==> src/rtl/op_control_fsm_multi.sv <==
// Multi-channel operation control FSM: round-robin start arbitration, timed datapath
// reset pulse, critical section guarded by a watchdog, and a completed-operation counter.
module op_control_fsm_multi #(
  parameter int NUM_CH       = 4,
  parameter int RESET_CYCLES = 1,
  parameter int TIMEOUT      = 1000,
  parameter int CNT_W        = 16,
  localparam int IDX_W       = (NUM_CH > 1) ? $clog2(NUM_CH) : 1
) (
  input  logic              clk,
  input  logic              reset,
  input  logic [NUM_CH-1:0] startOp,
  input  logic              finishedOp,
  input  logic              abortOp,
  output logic              resetEverything,
  output logic              readyNextOp,
  output logic              critical,
  output logic [NUM_CH-1:0] grantOh,
  output logic [IDX_W-1:0]  grantIdx,
  output logic              opDone,
  output logic              opTimeout,
  output logic              errSticky,
  output logic [CNT_W-1:0]  opCount
);

  localparam int              WD_W     = (TIMEOUT > 2) ? $clog2(TIMEOUT) : 1;
  localparam logic [WD_W-1:0] WD_LAST  = WD_W'((TIMEOUT > 0) ? (TIMEOUT - 1) : 0);
  localparam bit              WD_EN    = (TIMEOUT != 0);
  localparam logic [7:0]      RST_LOAD = 8'(RESET_CYCLES - 1);
  localparam logic [IDX_W:0]  NUM_CH_X = (IDX_W + 1)'(NUM_CH);

  typedef enum logic [1:0] {
    IDLE = 2'd0,
    RST  = 2'd1,
    RUN  = 2'd2,
    DONE = 2'd3
  } state_e;

  state_e            state_q, state_d;
  logic [NUM_CH-1:0] grant_oh_q, grant_oh_d;
  logic [IDX_W-1:0]  grant_idx_q, grant_idx_d;
  logic [7:0]        rst_cnt_q, rst_cnt_d;
  logic [WD_W-1:0]   wd_q, wd_d;
  logic              op_timeout_q, op_timeout_d;
  logic              err_q, err_d;
  logic [CNT_W-1:0]  op_count_q, op_count_d;
  logic [IDX_W:0]    pick;

  // Returns {found, index}: first requester at or after last+1, wrapping; lowest offset wins.
  function automatic logic [IDX_W:0] rr_pick(input logic [NUM_CH-1:0] req,
                                             input logic [IDX_W-1:0]  last);
    logic [IDX_W:0] res;
    logic [IDX_W:0] cand;
    res = {(IDX_W + 1){1'b0}};
    for (int i = NUM_CH; i >= 1; i--) begin
      cand = {1'b0, last} + (IDX_W + 1)'(i);
      cand = (cand >= NUM_CH_X) ? (cand - NUM_CH_X) : cand;
      res  = req[cand[IDX_W-1:0]] ? {1'b1, cand[IDX_W-1:0]} : res;
    end
    return res;
  endfunction

  // Next-state and next-output computation.
  always_comb begin
    pick         = rr_pick(startOp, grant_idx_q);
    state_d      = state_q;
    grant_oh_d   = grant_oh_q;
    grant_idx_d  = grant_idx_q;
    rst_cnt_d    = rst_cnt_q;
    wd_d         = wd_q;
    op_timeout_d = 1'b0;
    err_d        = err_q;
    op_count_d   = op_count_q;
    case (state_q)
      IDLE: begin
        if (pick[IDX_W]) begin
          state_d     = RST;
          grant_idx_d = pick[IDX_W-1:0];
          grant_oh_d  = NUM_CH'(1'b1) << pick[IDX_W-1:0];
          rst_cnt_d   = RST_LOAD;
        end else begin
          state_d     = IDLE;
        end
      end
      RST: begin
        if (abortOp) begin
          state_d    = IDLE;
          grant_oh_d = {NUM_CH{1'b0}};
        end else if (rst_cnt_q == 8'd0) begin
          state_d    = RUN;
          wd_d       = {WD_W{1'b0}};
        end else begin
          rst_cnt_d  = rst_cnt_q - 8'd1;
        end
      end
      // Priority inside the critical section: abort, then watchdog, then completion.
      RUN: begin
        if (abortOp) begin
          state_d      = IDLE;
          grant_oh_d   = {NUM_CH{1'b0}};
        end else if (WD_EN && (wd_q == WD_LAST)) begin
          state_d      = IDLE;
          grant_oh_d   = {NUM_CH{1'b0}};
          op_timeout_d = 1'b1;
          err_d        = 1'b1;
        end else if (finishedOp) begin
          state_d      = DONE;
          op_count_d   = op_count_q + CNT_W'(1'b1);
        end else begin
          wd_d         = wd_q + WD_W'(1'b1);
        end
      end
      DONE: begin
        state_d    = IDLE;
        grant_oh_d = {NUM_CH{1'b0}};
      end
      default: begin
        state_d    = IDLE;
        grant_oh_d = {NUM_CH{1'b0}};
      end
    endcase
  end

  // State and output registers; reset wins over every event.
  always_ff @(posedge clk) begin
    if (reset) begin
      state_q      <= IDLE;
      grant_oh_q   <= {NUM_CH{1'b0}};
      grant_idx_q  <= IDX_W'(NUM_CH - 1);
      rst_cnt_q    <= 8'd0;
      wd_q         <= {WD_W{1'b0}};
      op_timeout_q <= 1'b0;
      err_q        <= 1'b0;
      op_count_q   <= {CNT_W{1'b0}};
    end else begin
      state_q      <= state_d;
      grant_oh_q   <= grant_oh_d;
      grant_idx_q  <= grant_idx_d;
      rst_cnt_q    <= rst_cnt_d;
      wd_q         <= wd_d;
      op_timeout_q <= op_timeout_d;
      err_q        <= err_d;
      op_count_q   <= op_count_d;
    end
  end

  assign resetEverything = (state_q == RST);
  assign readyNextOp     = (state_q == IDLE);
  assign critical        = (state_q == RST) || (state_q == RUN);
  assign opDone          = (state_q == DONE);
  assign grantOh         = grant_oh_q;
  assign grantIdx        = grant_idx_q;
  assign opTimeout       = op_timeout_q;
  assign errSticky       = err_q;
  assign opCount         = op_count_q;

endmodule

==> config.mk <==
export PLATFORM = asap7
export DESIGN_NAME = op_control_fsm_multi
export DESIGN_NICKNAME = d
export VERILOG_FILES = /design/src/rtl/op_control_fsm_multi.sv
export SDC_FILE = /design/constraint.sdc
export NUM_CORES = 1
export LEC_CHECK = 0
export BUFFER_PORTS_ARGS = -buffer_cell BUFx4_ASAP7_75t_R
export CAP_MARGIN = 20
export CORE_UTILIZATION = 55
export CORNER = TC
export DETAILED_ROUTE_END_ITERATION = 8
export PLACE_DENSITY = 0.78
export SETUP_SLACK_MARGIN = 2.0
export SLEW_MARGIN = 20
export SYNTH_ARGS = -nofsm -noshare
export SYNTH_HDL_FRONTEND = slang
export SYNTH_SLANG_ARGS = --single-unit
==> constraint.sdc <==
# times in ps, capacitances in fF
create_clock -name clk -period 430 [get_ports clk]
set_input_delay 0 -clock clk [delete_from_list [all_inputs] [get_ports clk]]
set_output_delay 0 -clock clk [all_outputs]
set_load 10 [all_outputs]
==> results of run 1 <==
## per-stage QoR
stage	area [sq um]	utilization
detailed placement	40.4	0.641
global route	41.5	0.658
global placement	40.4	0.641
floorplan	36.1	-
CTS	41.5	0.658
finish	41.5	0.658
## flip-flops by register name, summed over array words and instances, names as in the netlist
signal	flops
grantOh	4
wd_q	10
state_q	2
rst_cnt_q	8
errSticky	1
opTimeout	1
opCount	16
grantIdx	2
## layout make-up
type                            instances  area (sq um)  share of cell area
Clock buffer                            5         0.365             0.00879
Clock inverter                          3         0.219             0.00528
Inverter                               48          2.14              0.0517
Multi-Input combinational cell        196          20.1               0.485
Sequential cell                        44          12.8               0.310
Tap cell                               58          1.69              0.0408
Timing Repair Buffer                   42          4.08              0.0985
## synthesized netlist by cell type, types with 2 or more instances
library cell / n
AND2x2: 10
OR3x1: 30
AND4x1: 5
OR4x1: 11
OR2x2: 7
AND3x1: 21
NOR3x1: 8
OR5x1: 6
OAI22x1: 4
AO221x1: 3
XNOR2x2: 2
NOR2x1: 16
NAND2x1: 19
OAI21x1: 7
OA211x2: 8
BUFx2: 7
AOI211x1: 3
AOI21x1: 4
OA21x2: 9
DFFHQNx1: 44
AO32x1: 5
AO21x1: 13
INVx1: 47
BUFx6f: 3
## cells by family (layout without fill, tap and decap cells)
logic type                after synthesis  count (layout)  share of synthesized area
buffers and inverters                  59              98                     0.0880
and+or+nand+nor                       135             135                      0.357
xor gates and xnor gates                2               2                    0.00888
AOI/OAI and AO/OA                      59              59                      0.191
DFF                                    44              44                      0.355
## final timing paths
path | start | to | cells past startpoint
max reg2reg | state_q[0]$_SDFFE_PP0P_ | opCount[15]$_SDFFE_PP0P_ | 5
min reg2reg | grantOh[0]$_SDFFE_PP0P_ | grantOh[0]$_SDFFE_PP0P_ | 1
min | finishedOp | opCount[0]$_SDFFE_PP0P_ | 5
max | state_q[0]$_SDFFE_PP0P_ | opCount[15]$_SDFFE_PP0P_ | 5
## worst max-delay path, delay by kind of cell, from the launching register on
family                 cells  cell delay [ps]
AND/OR/NAND/NOR            3              188
flip-flops                 1               97
buffers and inverters      1               20
AO/OA/AOI/OAI              1               10
## report_power, final
group	leakage (nW)	total (W)	switching [W]	internal, W
registers	9.66	0.000154	0.0000146	0.000139
clock network	0.571	0.0000564	0.0000415	0.0000149
logic	28.7	0.000160	0.0000956	0.0000649
## layer usage
| layer | GRT usage | vias up | routed length, microns |
|---|---|---|---|
| M1 | - | 1118 | - |
| M4 | 0.0231 | 28 | 56 |
| M6 | 0 | 0 | 0 |
| M7 | 0 | - | 0 |
| M2 | 0.183 | 1473 | 262 |
| M5 | 0.0249 | 0 | 18 |
| M3 | 0.155 | 150 | 310 |
==> summary.md, run 1 <==
| Metric | Value |
|---|---|
| Total CTS buffers | `5` |
| PortBufs | `35` |
| Dpl cells | `381` |
| Top cells by area, synth | `DFFHQNx1 36%, OR3x1 7.3%, INVx1 5.7%` |
| Net Count, Synth | `around 300` |
| Post-CTS setup buffers | `0` |
| Clock latency on the worst-skew pair | `between 50 and 60 ps` |
| Worst setup margin | `~100 ps` |
| Synth-to-Final Area Change | `14.7%` |
| Final worst-path cycle share | `0.768` |
| Leak | `approximately 39 nW` |
| Antenna Cells | `0` |
| Syn avg cell area | `0.121 sq um` |
| Global-route wire length before repair | `approximately 1.0 mm` |
| # IOs | `36` |
| Synth area leader | `DFFHQNx1` |
| Status | `finished, final reports clean` |
| First-pass iteration count of the detailed router | `3` |
| Worst slew margin | `0.405` |
| CTS tree | `done` |
| Hold Path Class | `in -> reg` |
| Worst Setup Start Kind | `register` |
| YS warnings | `1` |
| Fmax | `between 3000 and 4000 MHz` |
| Slew @ Worst Pin | `191 ps` |
| Slowest cell on the critical path | `DFFHQNx1` |
| Gr usage total | `0.0792` |
| Detailed-route via count | `around 2.8k` |
| Peak supply drop | `2.40 mV` |
| Slew Limit Fails | `0` |
| # DRC | `0` |
| Reg2Reg Setup Slack | `approximately 100 ps` |
| Fin Setup TNS | `0 ps` |
| Critical path capture point type | `register` |
| Pre-CTS setup slack | `roughly 100 ps` |
| Worst path required time | `between 400 and 500 ps` |
| Worst setup path category | `reg -> reg` |
| Synth Instances | `299` |
| Endpoints failing setup | `0` |
| Non-filler cells, final | `396` |
| Share of cells above drive strength 1 | `0.263` |
| Delay of the slowest cell on the worst path | `97 ps` |
| CP most frequent cell | `OR5x1` |
| Critical-path maximum fanout | `10` |
| Initial core utilization | `0.573` |
| Initial DRC count | `52` |
| CP arrival | `373 ps` |
| Vias in the first global route | `between 2k and 2.5k` |
| Number of fillers in the final layout | `337` |
| CTS sink count | `44` |
| Fin crit period | `330 ps` |
| Hold Slack | `between 2 and 2.5 ps` |
| Most frequent cells in the layout | `47 x INVx1, 44 x DFFHQNx1, 35 x BUFx4, 30 x OR3x1, 21 x AND3x1` |
| Die height | `between 10 and 15 microns` |
| Drt wl/cell | `about 1.6 microns` |
| Post-Route WL | `around 650 microns` |
| DIE AREA | `approximately 100 sq um` |
| DP HPWL | `470 microns` |
| Resize count post-CTS | `0` |
| Clock skew | `6.51 ps` |
| Core ar. | `approximately 63 sq um` |
| Asr flop ratio synth | `0` |
| Final #Nets | `between 300 and 400` |
| Post-route antenna net violation count | `0` |
| Yosys reg bits | `44` |
| Clock Pin Slew Worst Setup and Hold Paths | `~40 ps` |
| RSZ-0062 raised after global routing | `false` |
| Final GP Congestion | `about 0.53` |
| Die X | `roughly 10 microns` |
| GRT Residual Overflow | `0` |
| H-tree levels | `2` |
| Commonest non-fill, non-tap cell in the layout | `INVx1` |
| Pwr Total | `around 0.00037 W` |
| Sequential area share after synthesis | `0.355` |
| Critical Path, Cell by Cell | `INVx4 > OR5x1 > OR3x1 > OR5x1 > OAI21x1` |
| Final hold viol count | `0` |
| Top-area cell type share of the netlist area | `0.355` |
| CTS root buf | `BUFx2` |
| Library cells used by synthesis | `31` |
| Mapped Area | `36.1 sq um` |
| Main synth FF type | `DFFHQNx1` |
| CTS Buffer Depth | `2` |
| Power Dens Cells | `between 8000 and 9000 nW/um^2` |
| Largest net degree at the start of global routing | `29` |
| Max cap viols | `0` |
| Via density | `~7.0` |
| CTS Hold Bufs | `7` |
| Row cnt | `29` |
No activity file was read; power rests on OpenSTA's default activity.
==> run 2: changes to the inputs <==
Settings changed: ABC_AREA set to 1, CORE_UTILIZATION 55 to 54, PLACE_DENSITY 0.78 to 0.79.
Clock period 430 ps to 270 ps, I/O delays scaled along.
==> run 2 against run 1 <==
  * The run now ends with setup timing unresolved
  * Via count grew 18%
  * Sequential power up 45%
  * Design area increased by 36%
  * Flip-flop and latch count is the same
  * Register-to-register slack got worse by 100 ps
  * Combinational power grew to 2.6 times the previous value
  * Core utilization increased by 3.7 points
  * Sequential share of layout area is 8.2 points lower
  * First-iteration DRC count is 23% lower
  * Critical endpoint is now rst_cnt_q[7]$_SDFFE_PP0P_
  * Largest power group unchanged
==> summary.md, run 2 <==
| Metric | Value |
|---|---|
| Final worst-path cycle share | `1.01 (+0.246)` |
| Sequential area share after synthesis | `0.283 (-0.0721)` |
| Net Count, Synth | `384 (+25%)` |
| Top-area cell type share of the netlist area | `0.283 (-0.0721)` |
| Most frequent cells in the layout | `50 x INVx1, 45 x NAND2x1, 45 x BUFx3, 44 x DFFHQNx1, 40 x NOR2x1` |
| Final Cell Area | `56.5 sq um (+36%)` |
| Max cap viols | `0 (unchanged)` |
| Critical-path maximum fanout | `8 (-2)` |
| Post-route antenna net violation count | `0 (unchanged)` |
| Asr flop ratio synth | `0 (unchanged)` |
| PortBufs | `35 (unchanged)` |
| Largest family of logic cells by synthesized area | `simple AND/OR/NAND/NOR gates` |
| Row cnt | `33 (+14%)` |
| Buf/Inv on CP | `2 (+1)` |
| Post-Route WL | `800 microns (+23%)` |
| Share of cells above drive strength 1 | `0.400 (+0.137)` |
| Top cells by area, synth | `DFFHQNx1 28%, AOI21x1 10%, NAND2x1 9.1%` |
| Critical Path, Cell by Cell | `BUFx6f > INVx6 > NAND2x2 > NAND2x1 > OR2x2 > NOR2x2 > NOR2x2 > NOR2x2 > OA211x2` |
| Clock skew | `6.28 ps (-0.233 ps)` |
| Mapped Area | `45.3 sq um (+25%)` |
| Hold Crit Start | `finishedOp` |
| Fin crit period | `274 ps (-56.5 ps)` |
| RSZ-0062 raised after global routing | `true` |
| Failing checks | `setup timing` |
| CTS Buffer Depth | `2 (unchanged)` |
| Detailed-route via count | `3265 (+18%)` |
| CTS tree | `done` |
| Xor and xnor fraction of the mapped netlist area | `0.0637 (+0.0548)` |
| Worst path required time | `312 ps (-161 ps)` |
| DP Area | `53.1 sq um (+32%)` |
| Synth top cells by count | `53 x INVx1, 47 x NAND2x1, 44 x DFFHQNx1` |
| Synth Instances | `376 (+26%)` |
| Number of flip-flops in the largest register | `16 (unchanged)` |
| Count leader, synth | `INVx1` |
| Syn avg cell area | `0.121 sq um (-0.23%)` |
| Reg2Reg Setup Slack | `-4 ps (-104 ps)` |
| DP HPWL | `594 microns (+26%)` |
| Antenna Cells | `0 (unchanged)` |
| H-tree levels | `2 (unchanged)` |
| CTS root buf | `BUFx2` |
| Top cell family by delay on the critical path | `simple AND/OR/NAND/NOR gates` |
| Synth area leader | `DFFHQNx1` |
| CTS sink count | `44 (unchanged)` |
| Pwr Total | `0.000728 W (+96%)` |
| Worst hold stages | `4 (-1)` |
| Adder-cell share of the synthesized area | `0 (unchanged)` |
| Slowest cell on the critical path | `DFFHQNx1` |
| Drt wl/cell | `1.51 microns (-7.9%)` |
| Fin util | `0.695 (+0.0367)` |
| Worst Setup Start Kind | `register` |
| Endpoints failing setup | `9 (+9)` |
| Core ar. | `81.3 sq um (+29%)` |
| Final hold viol count | `0 (unchanged)` |
| Simple-gate area share of the yosys netlist | `0.326 (-0.0306)` |
| Clock Pin Slew Worst Setup and Hold Paths | `42 ps (+2 ps)` |
| Slew Limit Fails | `0 (unchanged)` |
| Library cells used by synthesis | `31 (unchanged)` |
| Fin Setup TNS | `-20.3 ps (-20.3 ps)` |
| CP arrival | `315 ps (-57 ps)` |
| Die height | `11.2 microns (+10%)` |
| Fmax | `3650 MHz (+21%)` |
| Via density | `6.15 (-12%)` |
| Worst flop-to-flop path startpoint | `grantIdx[0]$_SDFFE_PP1P_` |
| Hold Slack | `3.16 ps (+0.738 ps)` |
| DIE AREA | `125 sq um (+22%)` |
| M4 wire length | `65 microns (+16%)` |
| Routed wl M3 | `396 microns (+28%)` |
| Leak | `58.7 nW (+51%)` |
| Total CTS buffers | `5 (unchanged)` |
| Power Dens Cells | `12900 nW/um^2 (+44%)` |
| Worst setup path category | `reg -> reg` |
| Commonest non-fill, non-tap cell in the layout | `INVx1` |
| M2 WL | `322 microns (+23%)` |
| Clock latency on the worst-skew pair | `55 ps (-2 ps)` |
| RR Endpoint | `rst_cnt_q[7]$_SDFFE_PP0P_` |
| Hold Path Class | `in -> reg` |
| GRT Residual Overflow | `0 (unchanged)` |
| Compound-cell area share of the yosys netlist | `0.239 (+0.0480)` |
| Initial core utilization | `0.557 (-0.0160)` |
| Worst slew margin | `0.592 (+0.188)` |
| Initial DRC count | `40 (-23%)` |
| Gr usage total | `0.0807 (+0.00153)` |
| Largest net degree at the start of global routing | `33 (+14%)` |
| Critical path capture point type | `register` |
| Delay of the slowest cell on the worst path | `61 ps (-35 ps)` |
| Peak supply drop | `6.63 mV (+180%)` |
| Hold Path Sink | `state_q[0]$_SDFFE_PP0P_` |
| Main synth FF type | `DFFHQNx1` |
| CP most frequent cell | `NOR2x2` |
| First-pass iteration count of the detailed router | `4 (+1)` |
| Final #Nets | `472 (+37%)` |
| Die X | `11.2 microns (+10%)` |
| R2r worst-path depth | `9 (+4)` |
| # IOs | `36 (unchanged)` |
| Vias in the first global route | `3098 (+29%)` |
| Status | `complete, but fails checks` |
| Yosys reg bits | `44 (unchanged)` |
| YS warnings | `1 (unchanged)` |
| Synth-to-Final Area Change | `24.6%` |
| Global-route wire length before repair | `1.34 mm (+28%)` |
| Slew @ Worst Pin | `130 ps (-60.1 ps)` |
| Number of fillers in the final layout | `416 (+23%)` |
| # DRC | `0 (unchanged)` |
| Final GP Congestion | `0.555 (+3.8%)` |
| Worst setup margin | `-3.74 ps (-104 ps)` |
==> run 2: timing repair <==
item                                    4_1_cts  5_1_grt
setup buffers                                 9        8
hold endpoints to repair                      2        1
pin swaps                                    23       29
gates resized for setup                       7        8
cloned                                        1        0
endpoints found under the setup margin       25       28
hold buffers                                  2        1
==> run 2: layout make-up <==
type | instances | area (sq um) | share of cell area
clock buffer | 8 | 0.627 | 0.0111
inverter | 60 | 2.84 | 0.0503
multi-input combinational | 262 | 29.3 | 0.518
sequential | 44 | 12.8 | 0.227
tap | 66 | 1.92 | 0.0341
timing repair buffer | 91 | 8.98 | 0.159
==> run 2: metal layers <==
| metal | vias to the layer above | part of all wire | global-route usage |
|---|---|---|---|
| M7 | - | 0 | 0 |
| M5 | 0 | 0.020 | 0.0142 |
| M3 | 136 | 0.50 | 0.164 |
| M2 | 1742 | 0.40 | 0.189 |
| M6 | 0 | 0 | 0 |
| M4 | 22 | 0.081 | 0.0221 |
| M1 | 1365 | - | - |
==> run 2: report_power, final <==
part	leakage, nW	internal [W]	switching [W]
Combinational	48.5	0.000158	0.000251
Clock	0.614	0.0000329	0.0000616
Sequential	9.66	0.000215	0.00000924
==> run 2: how the worst max path moves through the flow <==
| stage | slack (ps) | cells after the start | startpoint | endpoint |
|---|---|---|---|---|
| 3_3_place_gp | 1 | 9 | grantIdx[0]$_SDFFE_PP1P_ | rst_cnt_q[7]$_SDFFE_PP0P_ |
| 3_5_place_dp | -0.02 | 9 | grantIdx[0]$_SDFFE_PP1P_ | rst_cnt_q[7]$_SDFFE_PP0P_ |
| 6_report | -4 | 9 | grantIdx[0]$_SDFFE_PP1P_ | rst_cnt_q[7]$_SDFFE_PP0P_ |
| 2_1_floorplan | -17 | 8 | grantIdx[0]$_SDFFE_PP1P_ | rst_cnt_q[7]$_SDFFE_PP0P_ |
| 4_1_cts | -4 | 10 | grantIdx[0]$_SDFFE_PP1P_ | grantOh[3]$_SDFFE_PP0P_ |
| 5_1_grt | -13 | 10 | grantIdx[0]$_SDFFE_PP1P_ | rst_cnt_q[0]$_SDFFE_PP0P_ |
==> run 2: worst register-to-register path, delay by kind of cell (launching register included) <==
kind / cells / stage delay (ps)
buffers and inverters: 2 / 41
AO/OA/AOI/OAI: 1 / 37
flip-flops: 1 / 61
AND/OR/NAND/NOR: 6 / 121
==> run 2: kinds of logic (layout without fill, tap and decap cells) <==
kind of cell	Yosys count	in the layout
flip-flops	44	44
AND/OR/NAND/NOR	146	147
AO/OA/AOI/OAI	97	97
XOR/XNOR	18	18
buffers and inverters	71	159
==> run 2: through the flow <==
step | cells | setup slack, ps
after floorplan | 376 | -16.6
after global routing | 531 | -12.7
after global placement | 502 | 1.22
final | 531 | -3.74
after detailed placement | 502 | -0.0159
after CTS | 522 | -4.26
==> run 3: changes to the inputs <==
Settings changed: BUFFER_PORTS_ARGS -buffer_cell BUFx4_ASAP7_75t_R to -buffer_cell BUFx2_ASAP7_75t_R, CTS_CLUSTER_DIAMETER set to 40.
==> run 3 against run 2 <==
  * The run ends with hold timing, setup timing unresolved
  * Clock power about the same
  * Highest routed layer unchanged
  * First-iteration DRC count grew 53%
  * Via count rose by 1.7%
  * Critical endpoint unchanged
  * Total power increased by 0.76%
==> summary.md, run 3 (synthesis results as in run 2) <==
| Metric | Value |
|---|---|
| CP arrival | `317 ps (about the same)` |
| DP Area | `52.1 sq um (-1.9%)` |
| GRT Residual Overflow | `0 (unchanged)` |
| Drt wl/cell | `1.52 microns (+0.85%)` |
| Synth-to-Final Area Change | `22.8%` |
| Final #Nets | `482 (+2.1%)` |
| Hold Path Class | `in -> reg` |
| # IOs | `36 (unchanged)` |
| Critical path capture point type | `register` |
| Share of cells above drive strength 1 | `0.404 (+0.00421)` |
| Clock Pin Slew Worst Setup and Hold Paths | `41 ps (about the same)` |
| Via density | `6.14 (-0.16%)` |
| Slew Limit Fails | `0 (unchanged)` |
| Final hold viol count | `2 (+2)` |
| Initial DRC count | `61 (+53%)` |
| Core ar. | `81.3 sq um (unchanged)` |
| Gr usage total | `0.0825 (+0.00176)` |
| Final GP Congestion | `0.558 (+0.50%)` |
| Antenna Cells | `0 (unchanged)` |
| M3 Usage GRT | `0.177 (+0.0133)` |
| Detailed-route via count | `3321 (+1.7%)` |
| CTS tree | `done` |
| Row cnt | `33 (unchanged)` |
| Worst path required time | `313 ps (+2 ps)` |
| Vias in the first global route | `3239 (+4.6%)` |
| PortBufs | `35 (unchanged)` |
| Worst slew margin | `0.737 (+0.144)` |
| Combinational group share of total power | `0.567 (+0.005)` |
| Power Dens Cells | `13200 nW/um^2 (+2.3%)` |
| Clock share of power | `0.129 (about the same)` |
| Worst Setup Start Kind | `register` |
| DP HPWL | `602 microns (+1.4%)` |
| Critical Path, Cell by Cell | `BUFx6f > INVx6 > NAND2x2 > NAND2x1 > OR2x2 > NOR2x2 > NOR2x2 > NOR2x2 > OA211x2` |
| Post-route antenna net violation count | `0 (unchanged)` |
| Status | `complete, but fails checks` |
| # DRC | `0 (unchanged)` |
| CP most frequent cell | `NOR2x2` |
| Die X | `11.2 microns (unchanged)` |
| Worst setup margin | `-3.32 ps (+0.419 ps)` |
| Fin util | `0.684 (-0.0102)` |
| Hold Slack | `-0.227 ps (-3.39 ps)` |
| Failing checks | `hold timing, setup timing` |
| Commonest non-fill, non-tap cell in the layout | `BUFx3` |
| First-pass iteration count of the detailed router | `4 (unchanged)` |
| DIE AREA | `125 sq um (unchanged)` |
| Number of flip-flops in the largest register | `16 (unchanged)` |
| Post-Route WL | `822 microns (+2.8%)` |
| Delay of the slowest cell on the worst path | `65 ps (+4 ps)` |
| Fin crit period | `273 ps (-0.419 ps)` |
| NetSw | `0.000325 W (+1.1%)` |
| Cell Int Power | `0.000408 W (+0.52%)` |
| Max cap viols | `0 (unchanged)` |
| Area of the multi-input gates | `28.8 sq um (-1.5%)` |
| Final worst-path cycle share | `1.01 (-0.00155)` |
| GR peak layer | `M2` |
| M4 usage | `0.0211 (-0.000974)` |
| Clock latency on the worst-skew pair | `56 ps (about the same)` |
| Slowest cell on the critical path | `DFFHQNx1` |
| Leak | `56.3 nW (-4.2%)` |
| Die height | `11.2 microns (unchanged)` |
| Sequential Area | `12.8 sq um (unchanged)` |
| Global-route wire length before repair | `1.37 mm (+2.2%)` |
| Clock skew | `5.16 ps (-1.12 ps)` |
| Largest net degree at the start of global routing | `23 (-30%)` |
| Top cell family by delay on the critical path | `simple AND/OR/NAND/NOR gates` |
| Worst setup path category | `reg -> reg` |
| Fmax | `3660 MHz (+0.15%)` |
| Switching share of power | `0.443 (+0.00130)` |
| Buf/Inv on CP | `2 (unchanged)` |
| Peak supply drop | `5.74 mV (-14%)` |
| Number of fillers in the final layout | `466 (+12%)` |
| RSZ-0062 raised after global routing | `true` |
| H-tree levels | `2 (unchanged)` |
| CTS root buf | `BUFx2` |
| Endpoints failing setup | `1 (-8)` |
| M2 global-route usage | `0.181 (-0.00833)` |
| CTS Buffer Depth | `2 (unchanged)` |
| Initial core utilization | `0.557 (unchanged)` |
| Final Cell Area | `55.7 sq um (-1.5%)` |
| Most frequent cells in the layout | `54 x BUFx3, 50 x INVx1, 48 x BUFx2, 46 x NAND2x1, 44 x DFFHQNx1` |
| Slew @ Worst Pin | `84.3 ps (-46.2 ps)` |
| CTS sink count | `44 (unchanged)` |
| Total CTS buffers | `5 (unchanged)` |
| Pwr Total | `0.000734 W (+0.76%)` |
| Critical-path maximum fanout | `8 (unchanged)` |
| Sequential Power Share | `0.304 (-0.004)` |
run 3: worst paths after layout:
path	start	end	slack, ps	cells after the start
setup reg to reg	grantIdx[0]$_SDFFE_PP1P_	rst_cnt_q[7]$_SDFFE_PP0P_	-3	9
hold / removal	reset	wd_q[8]$_SDFFE_PP0P_	-0.2	4
setup / recovery	grantIdx[0]$_SDFFE_PP1P_	rst_cnt_q[7]$_SDFFE_PP0P_	-3	9
hold reg to reg	opCount[7]$_SDFFE_PP0P_	opCount[7]$_SDFFE_PP0P_	56	1
run 3: final cells by class:
type,instances,share of cell area
well taps,66,0.0346
flip-flops and latches,44,0.231
clock buffers,8,0.0113
multi-input cells,262,0.518
inverters,60,0.0511
repair buffers,101,0.154
run 3: worst min-delay path: stages:
cell and delay, ps:
BUFx2 13, BUFx2 20, BUFx6f 27, AOI21x1 12
run 3: layer usage:
layer / wire length [microns] / share of wire
M7: 0 / 0
M6: 0 / 0
M5: 17 / 0.021
M4: 60 / 0.073
M3: 425 / 0.52
M2: 318 / 0.39
run 3: power groups by stage:
stage | Sequential (W) | Combinational, W | Clock (W)
floorplan | 0.000236 | 0.000299 | 0
global placement | 0.000232 | 0.000381 | 0
detailed placement | 0.000232 | 0.000384 | 0
CTS | 0.000223 | 0.000408 | 0.0000952
global route | 0.000224 | 0.000431 | 0.000102
finish | 0.000223 | 0.000416 | 0.0000946
run 3: per-stage QoR:
stage / TNS (ps) / instances / setup WS (ps)
final: -3.32 / 541 / -3.32
after global routing: -109 / 541 / -12.3
after CTS: -0.348 / 524 / -0.348
after detailed placement: -16.1 / 502 / -4.58
after global placement: 0 / 502 / 0.562
after floorplan: -221 / 376 / -16.6
run 3: what timing repair did:
item,CTS,global route
setup buffers,7,16
gates resized for setup,9,3
setup endpoints to repair,20,35
hold endpoints to repair,13,0
pin swaps,18,21
gates cloned,2,1
hold buffers,5,0
